`config.mk`:
```
export PLATFORM = asap7
export DESIGN_NAME = sm_div
export DESIGN_NICKNAME = d
export VERILOG_FILES = /design/src/rtl/sm_div_pkg.sv /design/src/rtl/sm_div.sv
export SDC_FILE = /design/constraint.sdc
export NUM_CORES = 1
export LEC_CHECK = 0
export ABC_AREA = 1
export BUFFER_PORTS_ARGS = -buffer_cell BUFx2_ASAP7_75t_R
export CAP_MARGIN = 20
export CORE_AREA = 1 1 13.5 13.7
export CORNER = BC
export DETAILED_ROUTE_END_ITERATION = 12
export DIE_AREA = 0 0 14.5 14.7
export HOLD_SLACK_MARGIN = 10.0
export PLACE_DENSITY = 0.84
export SLEW_MARGIN = 0
export SYNTH_ARGS = -nofsm -noshare
export SYNTH_HDL_FRONTEND = slang
export SYNTH_SLANG_ARGS = --single-unit
```
`constraint.sdc`:
```
# times in ps, capacitances in fF
create_clock -name clk -period 300 [get_ports clk]
set_clock_uncertainty 20 [all_clocks]
set_input_delay 30 -clock clk [delete_from_list [all_inputs] [get_ports clk]]
set_output_delay 30 -clock clk [all_outputs]
set_load 3 [all_outputs]
```
`src/rtl/sm_div_pkg.sv`:
```
// Shared definitions for the sign-magnitude fixed-point number format and the
// sequential divider state machine.
package sm_div_pkg;

   localparam int unsigned SM_SIZE     = 16;
   localparam int unsigned SM_FRAC     = 8;
   localparam int unsigned SM_SIGN_BIT = SM_SIZE - 1;

   // All-ones magnitude: the largest representable value, used when clamping.
   localparam logic [SM_SIZE-2:0] SM_MAX_MAG   = '1;
   localparam logic [SM_SIZE-1:0] SM_SATURATED = '1;

   typedef enum logic [1:0] {
      IDLE = 2'd0,
      RUN  = 2'd1,
      DONE = 2'd2
   } state_t;

endpackage

```
`src/rtl/sm_div.sv`:
```
// Sequential sign-magnitude fixed-point divider (restoring, one quotient bit
// per clock). Magnitude result = floor((|a| << FRAC) / |b|), clamped to the
// all-ones magnitude on overflow; divide by zero returns a saturated result.
//
// Ports:
//   clk, rst             clock, synchronous active-high reset
//   in_valid / in_ready  operand handshake (a, b sign-magnitude)
//   out_valid / out_ready result handshake (q sign-magnitude, sat, dbz)
module sm_div
   import sm_div_pkg::*;
#(
   parameter int unsigned SIZE = SM_SIZE,
   parameter int unsigned FRAC = SM_FRAC
) (
   input  logic            clk,
   input  logic            rst,
   input  logic            in_valid,
   output logic            in_ready,
   input  logic [SIZE-1:0] a,
   input  logic [SIZE-1:0] b,
   output logic            out_valid,
   input  logic            out_ready,
   output logic [SIZE-1:0] q,
   output logic            sat,
   output logic            dbz
);

   localparam int unsigned MW = SIZE - 1;
   localparam int unsigned W  = MW + FRAC;
   localparam int unsigned CW = $clog2(W + 1);

   state_t          state_q, state_d;
   logic [W-1:0]    dvd_q, dvd_d;
   logic [SIZE-1:0] rem_q, rem_d;
   logic [W-1:0]    quo_q, quo_d;
   logic [CW-1:0]   cnt_q, cnt_d;
   logic [MW-1:0]   div_q, div_d;
   logic            sign_q, sign_d;
   logic            in_ready_d, out_valid_d, sat_d, dbz_d;
   logic [SIZE-1:0] q_d;

   // One restoring-division step on the current remainder.
   logic [SIZE:0]   rem_sh;
   logic [SIZE-1:0] rem_sub;
   logic [SIZE-1:0] rem_nx;
   logic            qbit;
   logic [W-1:0]    quo_nx;
   logic            ovf;
   logic [MW-1:0]   mag;
   logic            sign_out;

   always_comb begin
      rem_sh   = {rem_q, dvd_q[W-1]};
      qbit     = (rem_sh >= {2'b00, div_q});
      // rem_sh < 2*|b| so the subtraction result always fits SIZE bits.
      rem_sub  = rem_sh[SIZE-1:0] - {1'b0, div_q};
      rem_nx   = qbit ? rem_sub : rem_sh[SIZE-1:0];
      quo_nx   = {quo_q[W-2:0], qbit};
      ovf      = (|quo_nx[W-1:MW]) | quo_q[W-1];
      mag      = ovf ? {MW{1'b1}} : quo_nx[MW-1:0];
      // Zero results never carry a negative sign.
      sign_out = sign_q & (|mag);
   end

   // Next-state and next-output logic.
   always_comb begin
      state_d     = state_q;
      dvd_d       = dvd_q;
      rem_d       = rem_q;
      quo_d       = quo_q;
      cnt_d       = cnt_q;
      div_d       = div_q;
      sign_d      = sign_q;
      in_ready_d  = in_ready;
      out_valid_d = out_valid;
      q_d         = q;
      sat_d       = sat;
      dbz_d       = dbz;

      unique case (state_q)
         IDLE: begin
            if (in_valid && in_ready) begin
               div_d      = b[MW-1:0];
               sign_d     = a[SIZE-1] ^ b[SIZE-1];
               in_ready_d = 1'b0;
               if (b[MW-1:0] == '0) begin
                  // A negative-zero divisor is still zero.
                  state_d     = DONE;
                  out_valid_d = 1'b1;
                  q_d         = {a[SIZE-1], {MW{1'b1}}};
                  sat_d       = 1'b1;
                  dbz_d       = 1'b1;
               end else begin
                  state_d = RUN;
                  dvd_d   = {a[MW-1:0], {FRAC{1'b0}}};
                  rem_d   = '0;
                  quo_d   = '0;
                  cnt_d   = CW'(W);
               end
            end
         end

         RUN: begin
            dvd_d = {dvd_q[W-2:0], 1'b0};
            rem_d = rem_nx;
            quo_d = quo_nx;
            cnt_d = cnt_q - CW'(1);
            if (cnt_q == CW'(1)) begin
               state_d     = DONE;
               out_valid_d = 1'b1;
               q_d         = {sign_out, mag};
               sat_d       = ovf;
               dbz_d       = 1'b0;
            end
         end

         DONE: begin
            if (out_valid && out_ready) begin
               state_d     = IDLE;
               out_valid_d = 1'b0;
               in_ready_d  = 1'b1;
            end
         end

         default: begin
            state_d     = IDLE;
            in_ready_d  = 1'b1;
            out_valid_d = 1'b0;
         end
      endcase
   end

   // State and registered outputs.
   always_ff @(posedge clk) begin
      if (rst) begin
         state_q   <= IDLE;
         dvd_q     <= '0;
         rem_q     <= '0;
         quo_q     <= '0;
         cnt_q     <= '0;
         div_q     <= '0;
         sign_q    <= 1'b0;
         in_ready  <= 1'b1;
         out_valid <= 1'b0;
         q         <= '0;
         sat       <= 1'b0;
         dbz       <= 1'b0;
      end else begin
         state_q   <= state_d;
         dvd_q     <= dvd_d;
         rem_q     <= rem_d;
         quo_q     <= quo_d;
         cnt_q     <= cnt_d;
         div_q     <= div_d;
         sign_q    <= sign_d;
         in_ready  <= in_ready_d;
         out_valid <= out_valid_d;
         q         <= q_d;
         sat       <= sat_d;
         dbz       <= dbz_d;
      end
   end

endmodule
```
==> results of run 1 <==
[per-stage QoR]
step	utilization	total power, W	std cells	setup WS, ps
final	0.635	0.00353	910	19.1
after CTS	0.635	0.00359	910	19.9
after floorplan	-	0.00322	673	51.0
after global placement	0.573	0.00321	795	30.5
after detailed placement	0.573	0.00322	795	26.0
after global routing	0.635	0.00362	910	8.54
[routing by layer]
layer / vias to the layer above / GRT usage
M7: - / 0
M6: 0 / 0
M5: 0 / 0.0171
M4: 43 / 0.0285
M3: 289 / 0.223
M2: 3340 / 0.190
M1: 2493 / -
[power groups by stage]
stage | registers (W) | logic, W | clock network, W
after floorplan | 0.000832 | 0.00239 | 0
after global placement | 0.000843 | 0.00237 | 0
after detailed placement | 0.000844 | 0.00237 | 0
after CTS | 0.000822 | 0.00243 | 0.000332
after global routing | 0.000824 | 0.00246 | 0.000345
final | 0.000818 | 0.00239 | 0.000330
[path summary, 6_finish.rpt]
| kind | startpoint | to | depth (start not counted) | slack (ps) |
|---|---|---|---|---|
| worst max register to register | rem_q[0] | rem_q[14] | 12 | 19 |
| worst min-delay path | a[15] | q[15] | 6 | 11 |
| worst max-delay path | rem_q[0] | rem_q[14] | 12 | 19 |
| worst min register to register | quo_q[8] | q[9] | 1 | 16 |
[worst max-delay path: stages, from the launching register on]
cell,delay [ps]
DFFHQNx1_ASAP7_75t_R,63
NAND2x1_ASAP7_75t_R,22
NAND2x1_ASAP7_75t_R,10
AOI21x1_ASAP7_75t_R,17
NAND2x2_ASAP7_75t_R,11
NAND2x2_ASAP7_75t_R,12
NAND2x2_ASAP7_75t_R,13
NAND2x2_ASAP7_75t_R,13
NOR2x2_ASAP7_75t_R,24
BUFx3_ASAP7_75t_R,26
AOI21x1_ASAP7_75t_R,11
OAI21x1_ASAP7_75t_R,11
AOI21x1_ASAP7_75t_R,9
[cells by family after synthesis]
family / count (synthesis) / share of synthesized area
compound gates: 216 / 0.287
flops: 97 / 0.336
xor+xnor: 33 / 0.0632
buf+inv: 142 / 0.0968
fa+ha+maj: 3 / 0.00554
simple gates: 182 / 0.212
[synth_stat cells, drive strengths merged]
master / number / area share
AND2: 52 / 0.055
AND3: 5 / 0.0052
AND4: 7 / 0.0085
AO21: 19 / 0.020
AO32: 36 / 0.050
AOI21: 58 / 0.080
AOI22: 1 / 0.0017
AOI221: 1 / 0.0024
BUF: 37 / 0.040
DFFHQN: 97 / 0.34
FA: 1 / 0.0024
INV: 105 / 0.056
MAJ: 2 / 0.0031
NAND2: 66 / 0.076
NAND3: 4 / 0.0092
NOR2: 38 / 0.042
NOR3: 4 / 0.0076
OA21: 44 / 0.053
OA211: 12 / 0.017
OAI21: 44 / 0.061
OAI22: 1 / 0.0017
OR2: 2 / 0.0031
OR3: 1 / 0.0010
OR4: 3 / 0.0036
XNOR2: 12 / 0.023
XOR2: 21 / 0.040
[cell type report]
type                            count  area [um^2]  share of cell area
Sequential cell                    97         28.3               0.287
Clock inverter                      4        0.860             0.00874
Timing Repair Buffer              166         12.5               0.126
Inverter                          105         4.77              0.0484
Tap cell                           92         2.68              0.0273
Clock buffer                       12         1.59              0.0161
Multi-Input combinational cell    434         47.8               0.486
[timing repair]
action,in CTS,in global routing
endpoints found under the setup margin,0,0
endpoints found under the hold margin,61,0
hold buffers,99,0
[flip-flops by register name (all words and copies together) (netlist names)]
signal	flops
quo_q	23
q	16
rem_q	16
div_q	15
dvd_q	15
cnt_q	5
state_q	2
dbz	1
in_ready	1
out_valid	1
sat	1
sign_q	1
==> flow_summary.ini, run 1 <==
[layout]
layout.cells.most_common = BUFx2_ASAP7_75t_R
antenna_cells_inserted = 0
area_growth_pct = 16.9
drive_gt1_frac = 0.428
design.final.nets = 850
layout_common_cells = 154 x BUFx2_ASAP7_75t_R, 97 x DFFHQNx1_ASAP7_75t_R, 96 x INVx1_ASAP7_75t_R
post-route-cell-area_um2 = 98.4
nFillCells = 743

[cts]
cts-resized-gates = 0
post-cts-setup-buffers = 0
numCtsBuffers = 9
clock-sinks = 97
cts_tree = built
cts_root_buffer = BUFx4_ASAP7_75t_R
cts_buffer_depth = 2
clk_pin_slew_worst_paths_ps = 24
clock_latency_ps = 51
h-tree-depth = 3

[synthesis]
syn_area_per_cell_um2 = 0.125
synthesis.nets = 710
synth_warn = 1
post_synth_inst_count = 673
post_synth_num_cell_types = 39
netlist_area_um2 = 84.2
flops_latches_synth = 97
ys_seq_area_frac = 0.336

[pwr]
power_density_nw_per_um2 = 35900
power.clock.fraction = 0.093
leakage_nw = 63.6
pwr-share-seq = 0.231
combinationalPowerShare = 0.675
total_switching_power_w = 0.00170
internal_power_consumption_w = 0.00183
ir_worst_vdd_v = 0.0195
sw_frac_of_total = 0.482

[floorplan]
core_region_area_um2 = 155
num_io_pins = 56
rows = 46
die_y_um = 14.7
floorplan.initialDensity = 0.544
die-area_um2 = 213
die_w_um = 14.5

[setup_path]
ws_path_type = reg2reg
arrival_ps = 299
cp_max_fo = 12
endpoint_kind = flop
nature_of_the_critical_path_startpoint = flop
required_ps = 318

[timing]
post-route-min-period_ps = 281
worst_hold_slack_ps = 10.7
relSlewSlack = 0.735
timing_max_transition_violations_final = 0
timing_hold_violations_final = 0
fmaxAchievable_mhz = 3560
setup_viol = 0
tightest_slew_ps = 84.7
rsz0062_at_grt = false
share_of_the_cycle_needed_by_the_critical_path_after_routing = 0.936
final.setup.tns_ps = 0

[global_route]
grt_overflow_total = 0
grt_pass1_vias = 6164
grt_max_degree = 58
global_route_wire_length_before_repair_mm = 2.70
grt_usage = 0.0958

[detailed_routing]
dr.max_layer_used = M5
post_drt_wl_per_cell_um = 1.76
route.m3.wl_um = 894
dr_vias = 6165
m4WireLength_um = 124
detail_routed_via_count_per_cell = 6.77
wl_m2_um = 549
drt_drc_violations_left = 0
detail_route.wirelength_mm = 1.61
route.antenna.remaining_nets = 0
drt_initial_violations = 111
drt_pass1_iterations = 4

[placement]
place.detailed.hpwl_mm = 1.14
dpl_cell_area_um2 = 88.8
total_of_buffers_placed_on_input_and_output_ports = 55
gp_congestion = 0.566

[run]
cap_viol_max_count = 0

[run_status]
outcome = complete, no violations

[worst_hold_path]
timing.hold.worst.class = in2reg
Power figures use the tool's default switching activity.
==> inputs of run 2 (changes only) <==
Settings changed: CELL_PAD_IN_SITES_DETAIL_PLACEMENT from default to 2, CELL_PAD_IN_SITES_GLOBAL_PLACEMENT from default to 2, CORE_AREA 1 1 13.5 13.7 to 1 1 15.7 15.9, DIE_AREA 0 0 14.5 14.7 to 0 0 16.7 16.9, PLACE_DENSITY 0.84 to 0.9.
==> flow_summary.ini, run 2 (same netlist as run 1, synthesis figures left out) <==
[cts]
cts_tree = built
clk_pin_slew_worst_paths_ps = 26
cts_root_buffer = BUFx4_ASAP7_75t_R
clock-sinks = 97
numCtsBuffers = 9
cts_buffer_depth = 2
cts-resized-gates = 0
clock_latency_ps = 53
h-tree-depth = 3

[timing]
setup_viol = 0
timing_hold_violations_final = 0
fmaxAchievable_mhz = 3490
post-route-min-period_ps = 287
rsz0062_at_grt = false
timing_max_transition_violations_final = 0
tightest_slew_ps = 125
final.setup.tns_ps = 0
share_of_the_cycle_needed_by_the_critical_path_after_routing = 0.956
relSlewSlack = 0.611

[run_status]
outcome = complete, no violations

[pwr]
power_density_nw_per_um2 = 36100
leakage_nw = 63.5
internal_power_consumption_w = 0.00179
pwr-share-seq = 0.231
total_switching_power_w = 0.00179
sw_frac_of_total = 0.501
combinationalPowerShare = 0.680
ir_worst_vdd_v = 0.0139
p_total_w = 0.00358
power.clock.fraction = 0.088

[setup_path]
reg2regPathDepth = 12
nature_of_the_critical_path_startpoint = flop
arrival_ps = 312
endpoint_kind = flop
crit_path_max_incr_delay_ps = 53
required_ps = 325
crit_chain = XNOR2x1 > NAND2x1 > NAND2x1 > INVx1 > NOR2x1 > AOI21x1 > NAND2x2 > NOR2x2 > BUFx3 > AO21x1 > AOI21x1 > BUFx2
ws_path_type = reg2reg
cp_max_fo = 13
worst_path_max_delay_cell = DFFHQNx1_ASAP7_75t_R

[worst_hold_path]
timing.hold.worst.class = in2reg
min_delay_path_depth = 6

[floorplan]
core_region_area_um2 = 213
die-area_um2 = 282
die_w_um = 16.7
rows = 54
floorplan.initialDensity = 0.395
num_io_pins = 56
die_y_um = 16.9

[global_route]
grt_usage = 0.0947
global_route_wire_length_before_repair_mm = 3.41
grt_overflow_total = 0
grt_pass1_vias = 6587
grt_max_degree = 41

[detailed_routing]
drt_initial_violations = 113
dr_vias = 6277
post_drt_wl_per_cell_um = 2.32
route.antenna.remaining_nets = 0
detail_route.wirelength_mm = 2.16
detail_routed_via_count_per_cell = 6.75
drt_pass1_iterations = 4
drt_drc_violations_left = 0

[layout]
nFillCells = 1397
area.sequential_um2 = 28.3
antenna_cells_inserted = 0
largest_register = quo_q
area_growth_pct = 17.8
layout.cells.most_common = BUFx2_ASAP7_75t_R
largest_reg_flops = 23
largest_registers = quo_q: 23 flops, q: 16 flops, rem_q: 16 flops
layout_common_cells = 158 x BUFx2_ASAP7_75t_R, 97 x DFFHQNx1_ASAP7_75t_R, 96 x INVx1_ASAP7_75t_R
drive_gt1_frac = 0.431
design.final.nets = 854
multiInputGateArea_um2 = 47.8

[run]
cap_viol_max_count = 0

[placement]
gp_congestion = 0.559
total_of_buffers_placed_on_input_and_output_ports = 55
place.detailed.hpwl_mm = 1.35
run 2: changes by cell type in the layout (fill, tap and decap cells not counted), sizes merged:
| cell | before | now |
|---|---|---|
| BUF | 178 | 179 |
| INV | 107 | 108 |
| CKINVDC | 2 | 4 |
run 2: metrics by stage:
| step | setup WS [ps] | cell area (um^2) | hold WS [ps] | std cells | util |
|---|---|---|---|---|---|
| finish | 13.3 | 99.3 | 12.7 | 930 | 0.465 |
| global route | 4.62 | 99.3 | 10.3 | 930 | 0.465 |
| CTS | 20.0 | 99.3 | 10.2 | 930 | 0.465 |
| detailed placement | 29.3 | 89.2 | 19.1 | 811 | 0.418 |
| global placement | 32.6 | 89.2 | 18.8 | 811 | 0.418 |
| floorplan | 51.0 | 84.2 | 15.6 | 673 | - |
run 2: power by group through the flow:
stage	sequential, W	combinational [W]	clock [W]
floorplan	0.000832	0.00239	0
global placement	0.000849	0.00239	0
detailed placement	0.000852	0.00241	0
CTS	0.000831	0.00248	0.000320
global route	0.000831	0.00247	0.000333
finish	0.000829	0.00244	0.000317
run 2: layout make-up:
cell class | instances | share of cell area
clock buffer | 9 | 0.00925
clock inverter | 7 | 0.0167
inverter | 105 | 0.0480
multi-input combinational | 434 | 0.481
sequential | 97 | 0.285
tap | 108 | 0.0317
timing repair buffer | 170 | 0.128
run 2: layer usage:
| layer | global-route usage | routed length, um | up-vias | share of wire |
|---|---|---|---|---|
| M3 | 0.230 | 1240 | 214 | 0.57 |
| M2 | 0.181 | 772 | 3520 | 0.36 |
| M1 | - | - | 2502 | - |
| M5 | 0.0162 | 46 | 0 | 0.021 |
| M4 | 0.0237 | 96 | 41 | 0.045 |
| M7 | 0 | 0 | - | 0 |
| M6 | 0 | 0 | 0 | 0 |
run 2: worst paths after layout:
check	from	to	slack (ps)
hold reg to reg	quo_q[12]	q[13]	17
hold / removal	in_valid	out_valid	13
setup reg to reg	div_q[12]	q[15]	13
setup / recovery	div_q[12]	q[15]	13
run 2: critical path: cells and delay by family (launching register included):
family / cells / cell delay (ps)
flops: 1 / 53
simple gates: 5 / 62
xor+xnor: 1 / 37
buf+inv: 3 / 50
compound gates: 3 / 51
run 2: what timing repair did:
action / CTS / global route
setup buffers: 0 / 0
hold buffers: 103 / 0
endpoints found under the hold margin: 54 / 0
==> inputs of run 3 (changes only) <==
Settings changed: CORE_AREA 1 1 15.7 15.9 to 1 1 16.4 16.6, DIE_AREA 0 0 16.7 16.9 to 0 0 17.4 17.6, PLACE_DENSITY 0.9 to 0.87, RECOVER_POWER from default to 50.
Clock period 300 ps to 260 ps, I/O delays scaled along.
==> flow_summary.ini, run 3 (same netlist as run 1, synthesis figures left out) <==
[detailed_routing]
drt_drc_violations_left = 0
drt_pass1_iterations = 3
route.antenna.remaining_nets = 0
dr_vias = 6659
detail_route.wirelength_mm = 2.29
detail_routed_via_count_per_cell = 6.67
post_drt_wl_per_cell_um = 2.29
drt_initial_violations = 102

[cts]
cts_buffer_depth = 2
cts_root_buffer = BUFx4_ASAP7_75t_R
cts_tree = built
clock_latency_ps = 53
numCtsBuffers = 9
clk_pin_slew_worst_paths_ps = 28
h-tree-depth = 3
clock-sinks = 97

[placement]
place_worst_setup_slack_ps = 5.42
total_of_buffers_placed_on_input_and_output_ports = 55
gp_congestion = 0.560
place.detailed.hpwl_mm = 1.38
post-place-cells = 845

[setup_path]
crit_chain = XNOR2x2 > NAND2x2 > OR2x6 > NOR2x2 > AOI21x1 > INVx2 > NOR2x2 > BUFx6f > BUFx3 > OAI21x1 > AOI21x1
regToRegStartpoint = div_q[11]
timing.critical_path.buf_inv = 3
endpoint_kind = flop
cp_max_fo = 8
crit-reg2reg-capture = rem_q[9]
cp_top_family = simple AND/OR/NAND/NOR gates
worst_path_max_delay_cell = DFFHQNx1_ASAP7_75t_R
timing.reg2reg.setup_slack_ps = -1
ws_path_type = reg2reg
required_ps = 281
reg2regPathDepth = 11
arrival_ps = 282
nature_of_the_critical_path_startpoint = flop
crit_path_max_incr_delay_ps = 51

[layout]
largest_register = quo_q
non_filler_instances = 998
final_core_utilization = 0.445
largest_registers = quo_q: 23 flops, q: 16 flops, rem_q: 16 flops
design.final.nets = 916
drive_gt1_frac = 0.483
area_growth_pct = 24.7
largest_reg_flops = 23
antenna_cells_inserted = 0
layout_common_cells = 173 x BUFx2_ASAP7_75t_R, 92 x INVx1_ASAP7_75t_R, 90 x DFFHQNx1_ASAP7_75t_R
nFillCells = 1505
layout.cells.most_common = BUFx2_ASAP7_75t_R

[run_status]
outcome = complete, but fails checks
failing_checks = setup timing

[worst_hold_path]
min_delay_path_depth = 5
hold_path_end = div_q[8]
hold_path_startpoint = b[8]
timing.hold.worst.class = in2reg

[floorplan]
rows = 57
floorplan.initialDensity = 0.357
die-area_um2 = 306
num_io_pins = 56
core_region_area_um2 = 236
die_w_um = 17.4
die_y_um = 17.6

[timing]
relSlewSlack = 0.693
setup_viol = 3
rsz0062_at_grt = true
share_of_the_cycle_needed_by_the_critical_path_after_routing = 1.01
tightest_slew_ps = 98.1
timing_hold_violations_final = 0
fmaxAchievable_mhz = 3830
final.setup.worst_slack_ps = -1.30
post-route-min-period_ps = 261
timing_max_transition_violations_final = 0

[global_route]
grt_pass1_vias = 6665
grt_overflow_total = 0
grt_usage = 0.0869
global_route_wire_length_before_repair_mm = 3.39
grt_max_degree = 44

[run]
cap_viol_max_count = 0
run 3: metrics by stage:
| step | hold slack (ps) | setup TNS [ps] | instance area [um^2] |
|---|---|---|---|
| finish | 12.5 | -1.50 | 105 |
| global route | 11.8 | -71.5 | 105 |
| CTS | 10.3 | 0 | 103 |
| detailed placement | 19.1 | 0 | 92.0 |
| global placement | 18.9 | 0 | 92.0 |
| floorplan | 11.6 | 0 | 84.2 |
run 3: worst min-delay path, delay by kind of cell:
family | cells | cell delay [ps]
AO/OA/AOI/OAI | 1 | 21
buffers and inverters | 4 | 52
run 3: what timing repair did:
item,in CTS,in global routing
resized for setup,0,13
hold buffers,114,0
setup buffers,0,22
endpoints found under the setup margin,0,15
hold endpoints to repair,55,0
run 3: cell type report:
class                   count  area (um^2)  area share
clock buffers              11         1.47      0.0140
clock inverters             5         1.04     0.00986
inverters                 105         4.83      0.0460
multi-input cells         434         47.9       0.456
flip-flops and latches     97         28.4       0.270
well taps                 114         3.32      0.0317
repair buffers            232         18.1       0.173
run 3: worst max-delay path by stage:
stage              start  slack [ps]  depth (start not counted)   endpoint
6_report       div_q[11]          -1                         11   rem_q[9]
5_1_grt         rem_q[8]          -9                         11  rem_q[13]
4_1_cts         div_q[5]         0.1                         11   rem_q[9]
3_5_place_dp    div_q[4]           5                         12   rem_q[1]
3_3_place_gp    div_q[4]           8                         12   rem_q[1]
2_1_floorplan   div_q[5]          11                         11  rem_q[11]
run 3: per-layer routing:
| metal | track usage | routed length, um | part of all wire | vias up |
|---|---|---|---|---|
| M1 | - | - | - | 2625 |
| M2 | 0.175 | 856 | 0.37 | 3781 |
| M3 | 0.206 | 1300 | 0.57 | 202 |
| M4 | 0.0203 | 80 | 0.035 | 51 |
| M5 | 0.0136 | 55 | 0.024 | 0 |
| M6 | 0 | 0 | 0 | 0 |
| M7 | 0 | 0 | 0 | - |
Power of run 3 is not shown: default switching activity piles up to over one toggle a cycle in this logic, so the estimate is an artifact.
